[config.mk]
export PLATFORM = ihp-sg13g2
export DESIGN_NAME = mem_stage
export DESIGN_NICKNAME = d
export VERILOG_FILES = /design/src/rtl/mem_stage.sv
export SDC_FILE = /design/constraint.sdc
export NUM_CORES = 1
export LEC_CHECK = 0
export BUFFER_PORTS_ARGS = -buffer_cell sg13g2_buf_2
export CAP_MARGIN = 20
export CORE_MARGIN = 20
export CORE_UTILIZATION = 40
export CTS_CLUSTER_DIAMETER = 200
export DETAILED_ROUTE_END_ITERATION = 16
export PLACE_DENSITY = 0.84
export SYNTH_ARGS = -nofsm -noshare
export SYNTH_HDL_FRONTEND = slang
export SYNTH_SLANG_ARGS = --single-unit
[constraint.sdc]
create_clock -name clk -period 4.85 [get_ports clk]
set_clock_uncertainty 0.15 [all_clocks]
set_input_delay 0.2425 -clock clk [delete_from_list [all_inputs] [get_ports clk]]
set_output_delay 0.2425 -clock clk [all_outputs]
set_load 0.01 [all_outputs]
[src/rtl/mem_stage.sv]
// Pipeline MEM stage: drives a data-memory handshake with a wait/timeout FSM,
// detects misaligned accesses, resolves branches and registers MEM/WB.
module mem_stage #(
  parameter logic [7:0] TIMEOUT = 8'd64
) (
  input  logic        clk,
  input  logic        reset,
  input  logic [63:0] alu_result_memout,
  input  logic [63:0] adder_ex_out_mem_out,
  input  logic [63:0] mux_2_out_memout,
  input  logic [4:0]  rd_memout,
  input  logic        branch_exout_memout,
  input  logic        memread_exout_memout,
  input  logic        memwrite_exout_memout,
  input  logic        memtoreg_exout_memout,
  input  logic        regwrite_exout_memout,
  input  logic        zero_memout,
  output logic        dmem_req,
  output logic        dmem_we,
  output logic [63:0] dmem_addr,
  output logic [63:0] dmem_wdata,
  input  logic [63:0] dmem_rdata,
  input  logic        dmem_ack,
  output logic        stall,
  output logic        pcsrc,
  output logic [63:0] branch_target,
  output logic [63:0] read_data_wbout,
  output logic [63:0] alu_result_wbout,
  output logic [4:0]  rd_wbout,
  output logic        regwrite_wbout,
  output logic        memtoreg_wbout,
  output logic        err_timeout,
  output logic        err_misalign
);

  typedef enum logic {S_IDLE, S_WAIT} state_t;

  state_t      r_state;
  state_t      w_state_nxt;
  logic [7:0]  r_cnt;
  logic [7:0]  w_cnt_nxt;

  logic        w_memop;
  logic        w_misaligned;
  logic        w_req;
  logic        w_abort;
  logic        w_complete;
  logic        w_stall;
  logic        w_misalign_op;

  logic [63:0] r_read_data;
  logic [63:0] r_alu_result;
  logic [4:0]  r_rd;
  logic        r_regwrite;
  logic        r_memtoreg;
  logic        r_err_timeout;
  logic        r_err_misalign;

  assign w_memop      = memread_exout_memout | memwrite_exout_memout;
  assign w_misaligned = w_memop & (alu_result_memout[2:0] != 3'd0);

  // FSM state and wait counter
  always_ff @(posedge clk or posedge reset) begin
    if (reset) begin
      r_state <= S_IDLE;
      r_cnt   <= 8'd0;
    end else begin
      r_state <= w_state_nxt;
      r_cnt   <= w_cnt_nxt;
    end
  end

  always_comb begin
    w_state_nxt = r_state;
    w_cnt_nxt   = r_cnt;
    case (r_state)
      S_IDLE: begin
        if (w_memop && !w_misaligned && !dmem_ack) begin
          w_state_nxt = S_WAIT;
          w_cnt_nxt   = 8'd1;
        end
      end
      S_WAIT: begin
        if (dmem_ack || (r_cnt == TIMEOUT)) begin
          w_state_nxt = S_IDLE;
          w_cnt_nxt   = 8'd0;
        end else begin
          w_cnt_nxt = 8'(r_cnt + 8'd1);
        end
      end
      default: begin
        w_state_nxt = S_IDLE;
        w_cnt_nxt   = 8'd0;
      end
    endcase
  end

  // Request is gated by reset so it drops the instant reset asserts
  always_comb begin
    w_req   = 1'b0;
    w_abort = 1'b0;
    case (r_state)
      S_IDLE:  w_req = w_memop & ~w_misaligned;
      S_WAIT: begin
        w_req   = 1'b1;
        w_abort = ~dmem_ack & (r_cnt == TIMEOUT);
      end
      default: w_req = 1'b0;
    endcase
    w_req         = w_req & ~reset;
    w_abort       = w_abort & ~reset;
    w_complete    = w_req & dmem_ack;
    w_stall       = w_req & ~dmem_ack & ~w_abort;
    w_misalign_op = (r_state == S_IDLE) & w_misaligned;
  end

  assign dmem_req      = w_req;
  assign dmem_we       = w_req & memwrite_exout_memout;
  assign dmem_addr     = w_req ? alu_result_memout : 64'd0;
  assign dmem_wdata    = w_req ? mux_2_out_memout : 64'd0;
  assign stall         = w_stall;
  assign pcsrc         = branch_exout_memout & zero_memout;
  assign branch_target = adder_ex_out_mem_out;

  // MEM/WB register and sticky error flags; stall, abort and misalign all bubble
  always_ff @(posedge clk or posedge reset) begin
    if (reset) begin
      r_read_data    <= 64'd0;
      r_alu_result   <= 64'd0;
      r_rd           <= 5'd0;
      r_regwrite     <= 1'b0;
      r_memtoreg     <= 1'b0;
      r_err_timeout  <= 1'b0;
      r_err_misalign <= 1'b0;
    end else begin
      if (w_abort)       r_err_timeout  <= 1'b1;
      if (w_misalign_op) r_err_misalign <= 1'b1;
      if (w_stall || w_abort || w_misalign_op) begin
        r_regwrite <= 1'b0;
        r_memtoreg <= 1'b0;
      end else begin
        r_alu_result <= alu_result_memout;
        r_rd         <= rd_memout;
        r_regwrite   <= regwrite_exout_memout;
        r_memtoreg   <= memtoreg_exout_memout;
        if (w_complete && memread_exout_memout && !memwrite_exout_memout)
          r_read_data <= dmem_rdata;
      end
    end
  end

  assign read_data_wbout  = r_read_data;
  assign alu_result_wbout = r_alu_result;
  assign rd_wbout         = r_rd;
  assign regwrite_wbout   = r_regwrite;
  assign memtoreg_wbout   = r_memtoreg;
  assign err_timeout      = r_err_timeout;
  assign err_misalign     = r_err_misalign;

endmodule
==> results of run 1 <==
[final cells by class]
type | count | share of cell area [%]
multi-input combinational | 331 | 21.2
timing repair buffer | 678 | 35.1
inverter | 4 | 0.109
sequential | 146 | 35.7
clock buffer | 49 | 7.51
clock inverter | 14 | 0.381
[logic make-up (layout without fill, tap and decap cells)]
| kind of cell | after synthesis | count (layout) | share of synthesized area, % |
|---|---|---|---|
| flops | 146 | 146 | 56.7 |
| simple gates | 180 | 180 | 13.1 |
| xor+xnor | 1 | 1 | 0.115 |
| compound gates | 17 | 17 | 1.34 |
| buf+inv | 106 | 745 | 9.68 |
| mux | 133 | 133 | 19.1 |
[critical path, cell delays in order]
cell and delay (ns):
dlygate4sd3_1 0.36, buf_2 0.09, nor3_2 0.18, a21oi_2 0.12
nor2_2 0.21, buf_1 0.20, buf_1 0.17, buf_1 0.15
buf_1 0.19, buf_1 0.20, and2_1 0.14, buf_2 0.10
[layer usage]
layer / track usage, % / share of wire, % / up-vias
Metal3: 17.5 / 40 / 325
Metal1: - / - / 3275
Metal4: 1.04 / 5.1 / 0
Metal5: 0 / 0 / -
Metal2: 33.9 / 55 / 3563
[flip-flops by register name (all words and copies together), names as in the netlist]
| register | count |
|---|---|
| alu_result_wbout | 64 |
| read_data_wbout | 64 |
| r_cnt | 8 |
| rd_wbout | 5 |
| err_misalign | 1 |
| err_timeout | 1 |
| memtoreg_wbout | 1 |
| r_state | 1 |
| regwrite_wbout | 1 |
[layout by cell type (no fill, tap or decap), drive strengths merged]
| cell type | instances |
|---|---|
| dlygate4sd3 | 137 |
| nand3b | 2 |
| nand2 | 7 |
| or2 | 2 |
| xor2 | 1 |
| nor3 | 7 |
| o21ai | 5 |
| a21oi | 9 |
| nand3 | 4 |
| inv | 18 |
| nand4 | 2 |
| a22oi | 1 |
| nor4 | 7 |
| and3 | 2 |
| a21o | 2 |
| mux2 | 133 |
| nor2 | 10 |
| nor2b | 2 |
| and4 | 1 |
| buf | 590 |
| nand2b | 1 |
| and2 | 133 |
| dfrbpq | 146 |
[final timing paths]
| path | endpoint | startpoint | cells past startpoint | slack, ns |
|---|---|---|---|---|
| worst max-delay path | dmem_addr[24] | alu_result_memout[0] | 12 | 2.09 |
| worst max register to register | alu_result_wbout[36] | r_state | 6 | 2.59 |
| worst min-delay path | err_misalign | memread_exout_memout | 3 | 0.11 |
| max in group asynchronous | alu_result_wbout[50] | reset | 8 | 2.95 |
| min in group asynchronous | r_cnt[6] | reset | 4 | 0.58 |
| worst min register to register | err_misalign | err_misalign | 1 | 0.14 |
[metrics by stage]
stage                     total power, mW  cell area, µm²  hold slack, ns  setup slack (ns)
after floorplan                      2.25           12600           0.134              1.35
after global placement               2.51           16200           0.123              2.48
after detailed placement             2.53           16200           0.126              2.43
after CTS                            4.03           20000          0.0812              2.08
after global routing                 4.18           20000           0.105              1.88
final                                4.06           20000           0.108              2.09
[power groups by stage]
stage | registers, mW | logic (mW) | clock network, mW
2_1_floorplan | 2.03 | 0.226 | 0
3_3_place_gp | 1.98 | 0.529 | 0
3_5_place_dp | 1.99 | 0.540 | 0
4_1_cts | 1.98 | 0.617 | 1.43
5_1_grt | 2.00 | 0.671 | 1.51
6_report | 1.99 | 0.632 | 1.44
==> results.md, run 1 <==
- Type of origin of the critical path: primary input
- Root Driver: buf_8
- Number of distinct library cells after synthesis: 28
- Largest net degree at the start of global routing: 17
- GRT overflow: 0
- Peak VDD IR: approximately 0.0026 V
- Top cells by count, synth: 146 x dfrbpq_1, 133 x and2_1, 133 x mux2_1
- CTS sink count: between 100 and 150
- Port buffer count: 474
- First drt pass iteration count: 5
- Area of the multi-input gates: 4250 µm²
- Syn_nets: around 850
- Cell type with the largest total area after synthesis: dfrbpq_1
- Setup violators final: 0
- Antenna violations before repair: 0
- Clock-pin slew on the worst setup and hold paths: around 0.020 ns
- Number of global-route vias before repair: between 7000 and 8000
- Net Sw Frac: about 20%
- Post-synthesis sequential area ratio: roughly 57%
- Worst skew pair latency: between 0.3 and 0.4 ns
- Die extent in y: ~220 µm
- Global Route Usage Sum: between 10% and 20%
- Status: finished, violations left
- DR WL Metal3: 18.8 mm
- Core Rows: 46
- Critical Path AT: between 2 and 2.5 ns
- Synth Area per Inst: 21.6 µm²
- WS Path Type: primary input to output pin
- Critical Path Sink Type: output pin
- Achievable Freq: between 300 and 400 MHz
- Final Hold Fails: 0
- Vias: between 7000 and 8000
- Routed len/inst: about 39 µm
- Crit-path max FO: 8
- Wl on Metal2: 25.9 mm
- Slew margin rel.: a little over two thirds
- Core Area: slightly above 30000 µm²
- Power Density: 203 nW/µm²
- Post-Place Cells: roughly 1000
- Fin. max-slew vios: 0
- DR WL Metal4: 2.42 mm
- Yosys warnings: 1
- Max-cap violations: 0
- Number of diodes: 0
- Final period utilization: between 50% and 60%
- H-tree Lvls: 5
- Total CTS buffers: slightly below 50
- # IOs: approximately 600
- Final Non-Filler Cells: around 1200
- Util after Layout: between 60% and 70%
- Cells after Synth: 583
- Ys flop type: dfrbpq_1
- Pins over their fanout limit: 1
- Register area: between 7000 and 8000 µm²
- CTS max path bufs: 3
- HPWL after DPL: between 30 and 40 mm
- Cell internal pwr: roughly 3.2 mW
- RSZ-0062 raised after global routing: no
- WL final: approximately 47 mm
- GPL Wtd Cong: around 0.63
- Leading cell type by number of instances after synthesis: dfrbpq_1
- Least-Margin Pin Slew: 0.765 ns
- Clock network fraction of design power: a little over a third
- Via-per-instance ratio: between 5 and 6
- Chip Width: ~220 µm
- Postcts setup bufs: 0
- N_taps: 0
- Hold Buf Count CTS: ~140
- Worst hold path type: primary input to flop
- Pleak: a little over 900 nW
- Worst path required time: 4.46 ns
- Starting density of the core: roughly 41%
- Post-cts sizing count: 0
- Synth top area share: between 50% and 60%
- Post-route ant nets: 0
- Min cycle time layout: roughly 2.8 ns
- Layout cell share with drive strength beyond 1: 43.0%
- Total negative slack: 0 ns
- Area delta synth->final: 58.7%
- Top cells by area, synth: dfrbpq_1 57%, mux2_1 19%, and2_1 9.6%, buf_8 4.9%, buf_1 4.0%
- #FFs+latches synth: between 100 and 150
- Final #Nets: 1480
- Gate power share: between 15 and 20%
- DRC: 0
- Flop pwr share: 49.0%
- Number of fillers in the final layout: 1310
- First-pass GRT wire length: 65.0 mm
- NetSw: a little over 0.8 mW
- CTS tree: built
- DIE AREA: roughly 47000 µm²
- 1st-iter DRT viols: around 420
- Failing checks: fanout limit
- Syn Std Cell Area: between 10000 and 15000 µm²
(Power assumes the default switching activity.)
==> run 2, diff against run 1 <==
- ABC_AREA: not set -> 1
- PLACE_DENSITY: 0.84 -> 0.82
- clock period: 4.85 -> 2.6 ns (I/O delays scaled with it)
==> run 2 against run 1 <==
The flow still finishes with violations (fanout limit). Critical path depth is 1 higher. Core utilization fell by 0.084 points. Sequential share of layout area down 1.7 points. Flip-flop and latch count is the same. Largest cell class is now buffers.
==> results.md, run 2 <==
- Area delta synth->final: 57.3%
- Compound-gate portion of the synthesized area: less than 1%
- Via-per-instance ratio: ~5.7
- R2R Setup Slk: roughly 0.79 ns
- Total CTS buffers: about 50
- Cell Chain, Critical Path: dlygate4sd3_1 > buf_2 > nor2_2 > nand3_1 > nand2_2 > nand2_2 > buf_2 > buf_1 > buf_1 > buf_1 > buf_1 > nor2b_1 > buf_2
- Starting density of the core: between 40% and 50%
- Critical Path Sink Type: output pin
- Largest net degree at the start of global routing: 17
- # IOs: roughly 600
- Global Route Usage Sum: 13.0%
- Final #Nets: 1797
- Largest family of logic cells by synthesized area: simple AND/OR/NAND/NOR gates
- Slowest CP cell: dlygate4sd3_1
- Min cycle time layout: ~2.4 ns
- RSZ-0062 raised after global routing: no
- First drt pass iteration count: 4
- Crit path largest cell delay: ~0.37 ns
- Die extent in y: 223 µm
- Routed len/inst: 32.9 µm
- Root Driver: buf_8
- Clock-pin slew on the worst setup and hold paths: about 0.030 ns
- Postcts setup bufs: 0
- Worst hold path type: primary input to flop
- Ys flop type: dfrbpq_1
- Status: finished, violations left
- Top cells by area, synth: dfrbpq_1 53%, nand2_1 16%, nand3_1 9.6%, nor2b_1 8.8%, buf_1 5.0%
- Max-cap violations: 0
- First-pass GRT wire length: a little over 70 mm
- WS Path Type: primary input to output pin
- Failing checks: fanout limit
- Simple-gate area share of the yosys netlist: between 30 and 40%
- H-tree Lvls: 5
- Synth Area per Inst: around 15 µm²
- Final period utilization: between 90 and 100%
- Chip Width: 223 µm
- Post-synthesis sequential area ratio: between 50 and 60%
- Worst skew pair latency: 0.36 ns
- Top cells by count, synth: 294 x nand2_1, 146 x dfrbpq_1, 142 x nand3_1
- Least-Margin Pin Slew: 0.302 ns
- Critical Path AT: approximately 2.1 ns
- CTS tree: built
- N_taps: 0
- Port buffer count: between 400 and 500
- Core Area: around 32000 µm²
- Achievable Freq: 423 MHz
- Total power: 7.61 mW
- Post-route ant nets: 0
- Highest-count cells in the layout ignoring fill and taps: 475 x buf_2, 293 x nand2_1, 146 x dfrbpq_1
- Xor-xnor portion of the synthesized cell area: 0.217%
- Layout cell share with drive strength beyond 1: between 30% and 40%
- Pins over their fanout limit: 1
- Core Rows: 47
- CP delay by family, top: buffers and inverters
- Post-synthesis mux area share: 0%
- Vias: about 8800
- Total negative slack: 0 ns
- DIE AREA: between 40000 and 50000 µm²
- GPL Wtd Cong: 0.605
- Number of distinct library cells after synthesis: 20
- Type of origin of the critical path: primary input
- Worst path required time: between 2 and 2.5 ns
- Final Hold Fails: 0
- Power Density: approximately 360 nW/µm²
- Cell mode on critical path: buf_1
- Syn_nets: approximately 1200
- Slew margin rel.: slightly below 90%
- HPWL after DPL: between 30 and 40 mm
- CTS sink count: roughly 150
- WL final: 50.6 mm
- DRC: 0
- Setup violators final: 0
- Fin. max-slew vios: 0
- Cells after Synth: around 880
- Peak VDD IR: about 0.0075 V
- Number of global-route vias before repair: 8650
- Most common cell after layout, fill and taps aside: buf_2
- Number of diodes: 0
- Pleak: between 900 and 1000 nW
- Antenna violations before repair: 0
- 1st-iter DRT viols: between 700 and 800
- Yosys warnings: 1
- Leading cell type by number of instances after synthesis: nand2_1
- Synth top area share: a little over half
- Syn Std Cell Area: roughly 13000 µm²
- CTS max path bufs: 3
- Cell type with the largest total area after synthesis: dfrbpq_1
- Crit-path max FO: 8
- GRT overflow: 0
- WP buf/inv: 8
- #FFs+latches synth: 146
==> run 2: path summary, 6_finish.rpt <==
| check | endpoint | depth (start not counted) | from |
|---|---|---|---|
| max in group asynchronous | read_data_wbout[13] | 9 | reset |
| hold / removal | read_data_wbout[51] | 5 | memwrite_exout_memout |
| hold reg to reg | err_timeout | 1 | err_timeout |
| setup / recovery | dmem_addr[16] | 13 | alu_result_memout[2] |
| setup reg to reg | alu_result_wbout[20] | 10 | r_state |
| min in group asynchronous | r_state | 3 | reset |
==> run 2: per-layer routing <==
metal	wire length, µm	vias to the layer above	global-route usage, %	part of all wire [%]
Metal5	34	-	0	0.067
Metal4	4480	4	2.18	8.9
Metal3	18800	529	17.1	37
Metal2	27300	4126	34.8	54
Metal1	-	4147	-	-
==> run 2: cell type report <==
class | instances | area (µm²)
clock buffers | 49 | 1500
clock inverters | 14 | 76.2
fillers | 1449 | 11400
inverters | 21 | 132
multi-input cells | 591 | 4860
flip-flops and latches | 146 | 7150
repair buffers | 718 | 7320
==> run 2: cells by family (layout without fill, tap and decap cells) <==
logic type             after synthesis  count (layout)
AO/OA/AOI/OAI                        5               5
XOR/XNOR                             2               2
buffers and inverters              145             802
flip-flops                         146             146
AND/OR/NAND/NOR                    584             584
==> run 2: what timing repair did <==
item | CTS | global route
hold buffers | 137 | 0
resized for setup | 0 | 1
setup endpoints to repair | 0 | 9
endpoints found under the hold margin | 139 | 0
==> run 2: where the power goes <==
part           internal, mW  total, mW  switching [mW]
sequential             3.56       3.70           0.146
combinational         0.593       1.22           0.624
clock                  1.84       2.69           0.848
total                  5.99       7.61            1.62
==> run 2: worst min-delay path, delay by kind of cell <==
family        cells  cell delay, ns
buf+inv           1            0.07
simple gates      4            0.29
==> run 2: metrics by stage <==
step / hold WS, ns / instance area (µm²) / util, % / std cells / setup slack, ns
6_report: 0.0154 / 21000 / 64.9 / 1539 / 0.237
5_1_grt: 0.0191 / 21000 / 64.9 / 1539 / 0.0728
4_1_cts: 0.000509 / 21000 / 64.9 / 1539 / 0.197
3_5_place_dp: 0.110 / 17200 / 53.1 / 1339 / 0.590
3_3_place_gp: 0.110 / 17200 / 53.1 / 1339 / 0.680
2_1_floorplan: 0.0689 / 13400 / - / 882 / 0.471
==> run 3, diff against run 2 <==
- clock period: 2.6 -> 2.4 ns (I/O delays scaled with it)
==> run 3 against run 2 <==
The run still ends with fanout limit unresolved. Register-to-register slack worse by 0.17 ns. Largest cell class unchanged. Critical endpoint is now dmem_addr[29]. Final cell count up 0.26%. Critical path depth is 1 lower. Critical path type unchanged. Die area stayed put. First-iteration DRC count increased by 4.0%. Setup slack lost 0.083 ns. Total power grew 8.6%. Sequential share of layout area about the same. Wire length up 2.1%. Global-route usage grew 0.27 points. Flip-flop and latch count did not move. Via count increased by 2.1%.
==> results.md, run 3 (synthesis gave the netlist of run 2 again) <==
- Pleak: between 900 and 1000 nW
- Final Non-Filler Cells: approximately 1500
- Clock-pin slew on the worst setup and hold paths: roughly 0.030 ns
- GRT overflow: 0
- GPL Wtd Cong: 0.603
- CTS tree: built
- Critical Path Sink Type: output pin
- Crit-path max FO: 8
- Fin. max-slew vios: 0
- Die extent in y: 223 µm
- Worst hold path type: primary input to flop
- WL final: around 52 mm
- Type of origin of the critical path: primary input
- Status: finished, violations left
- Largest net degree at the start of global routing: 17
- Highest-count cells in the layout ignoring fill and taps: 474 x buf_2, 293 x nand2_1, 146 x dfrbpq_1
- Root Driver: buf_8
- Least-Margin Pin Slew: 0.371 ns
- 1st-iter DRT viols: approximately 750
- Global Route Usage Sum: between 10% and 20%
- Fin worst setup slack: 0.154 ns
- # IOs: roughly 600
- Vias: about 9000
- Max-cap violations: 0
- Critical Path AT: 1.98 ns
- DIE AREA: slightly below 50000 µm²
- Number of global-route vias before repair: 8742
- Total CTS buffers: 49
- Chip Width: between 200 and 250 µm
- RSZ-0062 raised after global routing: no
- Core Area: ~32000 µm²
- Final Hold Fails: 0
- Failing checks: fanout limit
- DRC: 0
- Via-per-instance ratio: approximately 5.8
- Routed len/inst: ~33 µm
- Power Density: roughly 390 nW/µm²
- Most common cell after layout, fill and taps aside: buf_2
- Post-route ant nets: 0
- Peak VDD IR: between 0.006 and 0.007 V
- Number of diodes: 0
- WS Path Type: primary input to output pin
- Area delta synth->final: 57.5%
- First-pass GRT wire length: 72.0 mm
- CTS sink count: approximately 150
- Core Rows: 47
- Final #Nets: between 1500 and 2000
- Pins over their fanout limit: 1
- Starting density of the core: between 40% and 50%
- N_taps: 0
- Min cycle time layout: about 2.2 ns
- HPWL after DPL: ~37 mm
- Setup violators final: 0
- First drt pass iteration count: 5
- Achievable Freq: between 400 and 500 MHz
- Total negative slack: 0 ns
- CTS max path bufs: 3
- Antenna violations before repair: 0
- Layout cell share with drive strength beyond 1: roughly a third
- Final period utilization: 93.6%
- Worst path required time: 2.13 ns
- Place WS: roughly 0.4 ns
- Slew margin rel.: 85.2%
- Port buffer count: about 470
- Worst skew pair latency: approximately 0.37 ns
- H-tree Lvls: 5
- Post-Place Cells: around 1300
run 3: changes by cell type in the layout (fill, tap and decap cells not counted):
| cell | before | now |
|---|---|---|
| buf_1 | 106 | 111 |
| buf_2 | 475 | 474 |
| buf_4 | 0 | 1 |
| dlygate4sd3_1 | 137 | 136 |
run 3: stage by stage:
| stage | area, µm² | power, mW | utilization, % | hold WS (ns) |
|---|---|---|---|---|
| after global routing | 21100 | 8.52 | 65.0 | 0.0507 |
| after CTS | 21100 | 8.20 | 65.0 | 0.00833 |
| after floorplan | 13400 | 4.54 | - | 0.0589 |
| final | 21100 | 8.26 | 65.0 | 0.0256 |
| after detailed placement | 17300 | 5.17 | 53.3 | 0.0900 |
| after global placement | 17300 | 5.13 | 53.2 | 0.0900 |
run 3: report_power, final:
group	switching, mW	internal [mW]
clock	0.925	1.99
sequential	0.167	3.85
combinational	0.680	0.643
total	1.77	6.49
run 3: layout make-up:
type	count	area [µm²]
Fill cell	1455	11300
Clock buffer	49	1500
Clock inverter	14	76.2
Multi-Input combinational cell	591	4860
Timing Repair Buffer	722	7340
Inverter	21	132
Sequential cell	146	7150
run 3: metal layers:
| layer | routed length (µm) | vias to the layer above | global-route usage [%] |
|---|---|---|---|
| Metal2 | 27900 | 4253 | 35.8 |
| Metal4 | 4460 | 6 | 2.04 |
| Metal3 | 19200 | 579 | 17.4 |
| Metal5 | 63 | - | 0 |
| Metal1 | - | 4153 | - |
run 3: critical path: stages:
cell and delay [ns]:
dlygate4sd3_1 0.37, buf_2 0.09, nor2_2 0.10, nand3_1 0.13, nand2_2 0.06, nand2_2 0.20
buf_1 0.15, buf_1 0.15, buf_1 0.16, buf_1 0.18, nor2b_1 0.13, buf_2 0.12
run 3: repair_timing:
action,CTS,global route
gates resized for setup,0,1
endpoints found under the hold margin,140,0
setup endpoints to repair,0,36
hold buffers,136,0
setup buffers,0,0
run 3: worst paths after layout:
kind | slack [ns] | cells after the start | endpoint | start
worst max-delay path | 0.15 | 12 | dmem_addr[29] | alu_result_memout[1]
worst min-delay path | 0.03 | 5 | read_data_wbout[5] | memwrite_exout_memout
worst max register to register | 0.62 | 10 | read_data_wbout[7] | r_state
worst min register to register | 0.13 | 2 | alu_result_wbout[6] | alu_result_wbout[6]
max in group asynchronous | 1.03 | 7 | alu_result_wbout[14] | reset
min in group asynchronous | 0.06 | 3 | alu_result_wbout[2] | reset
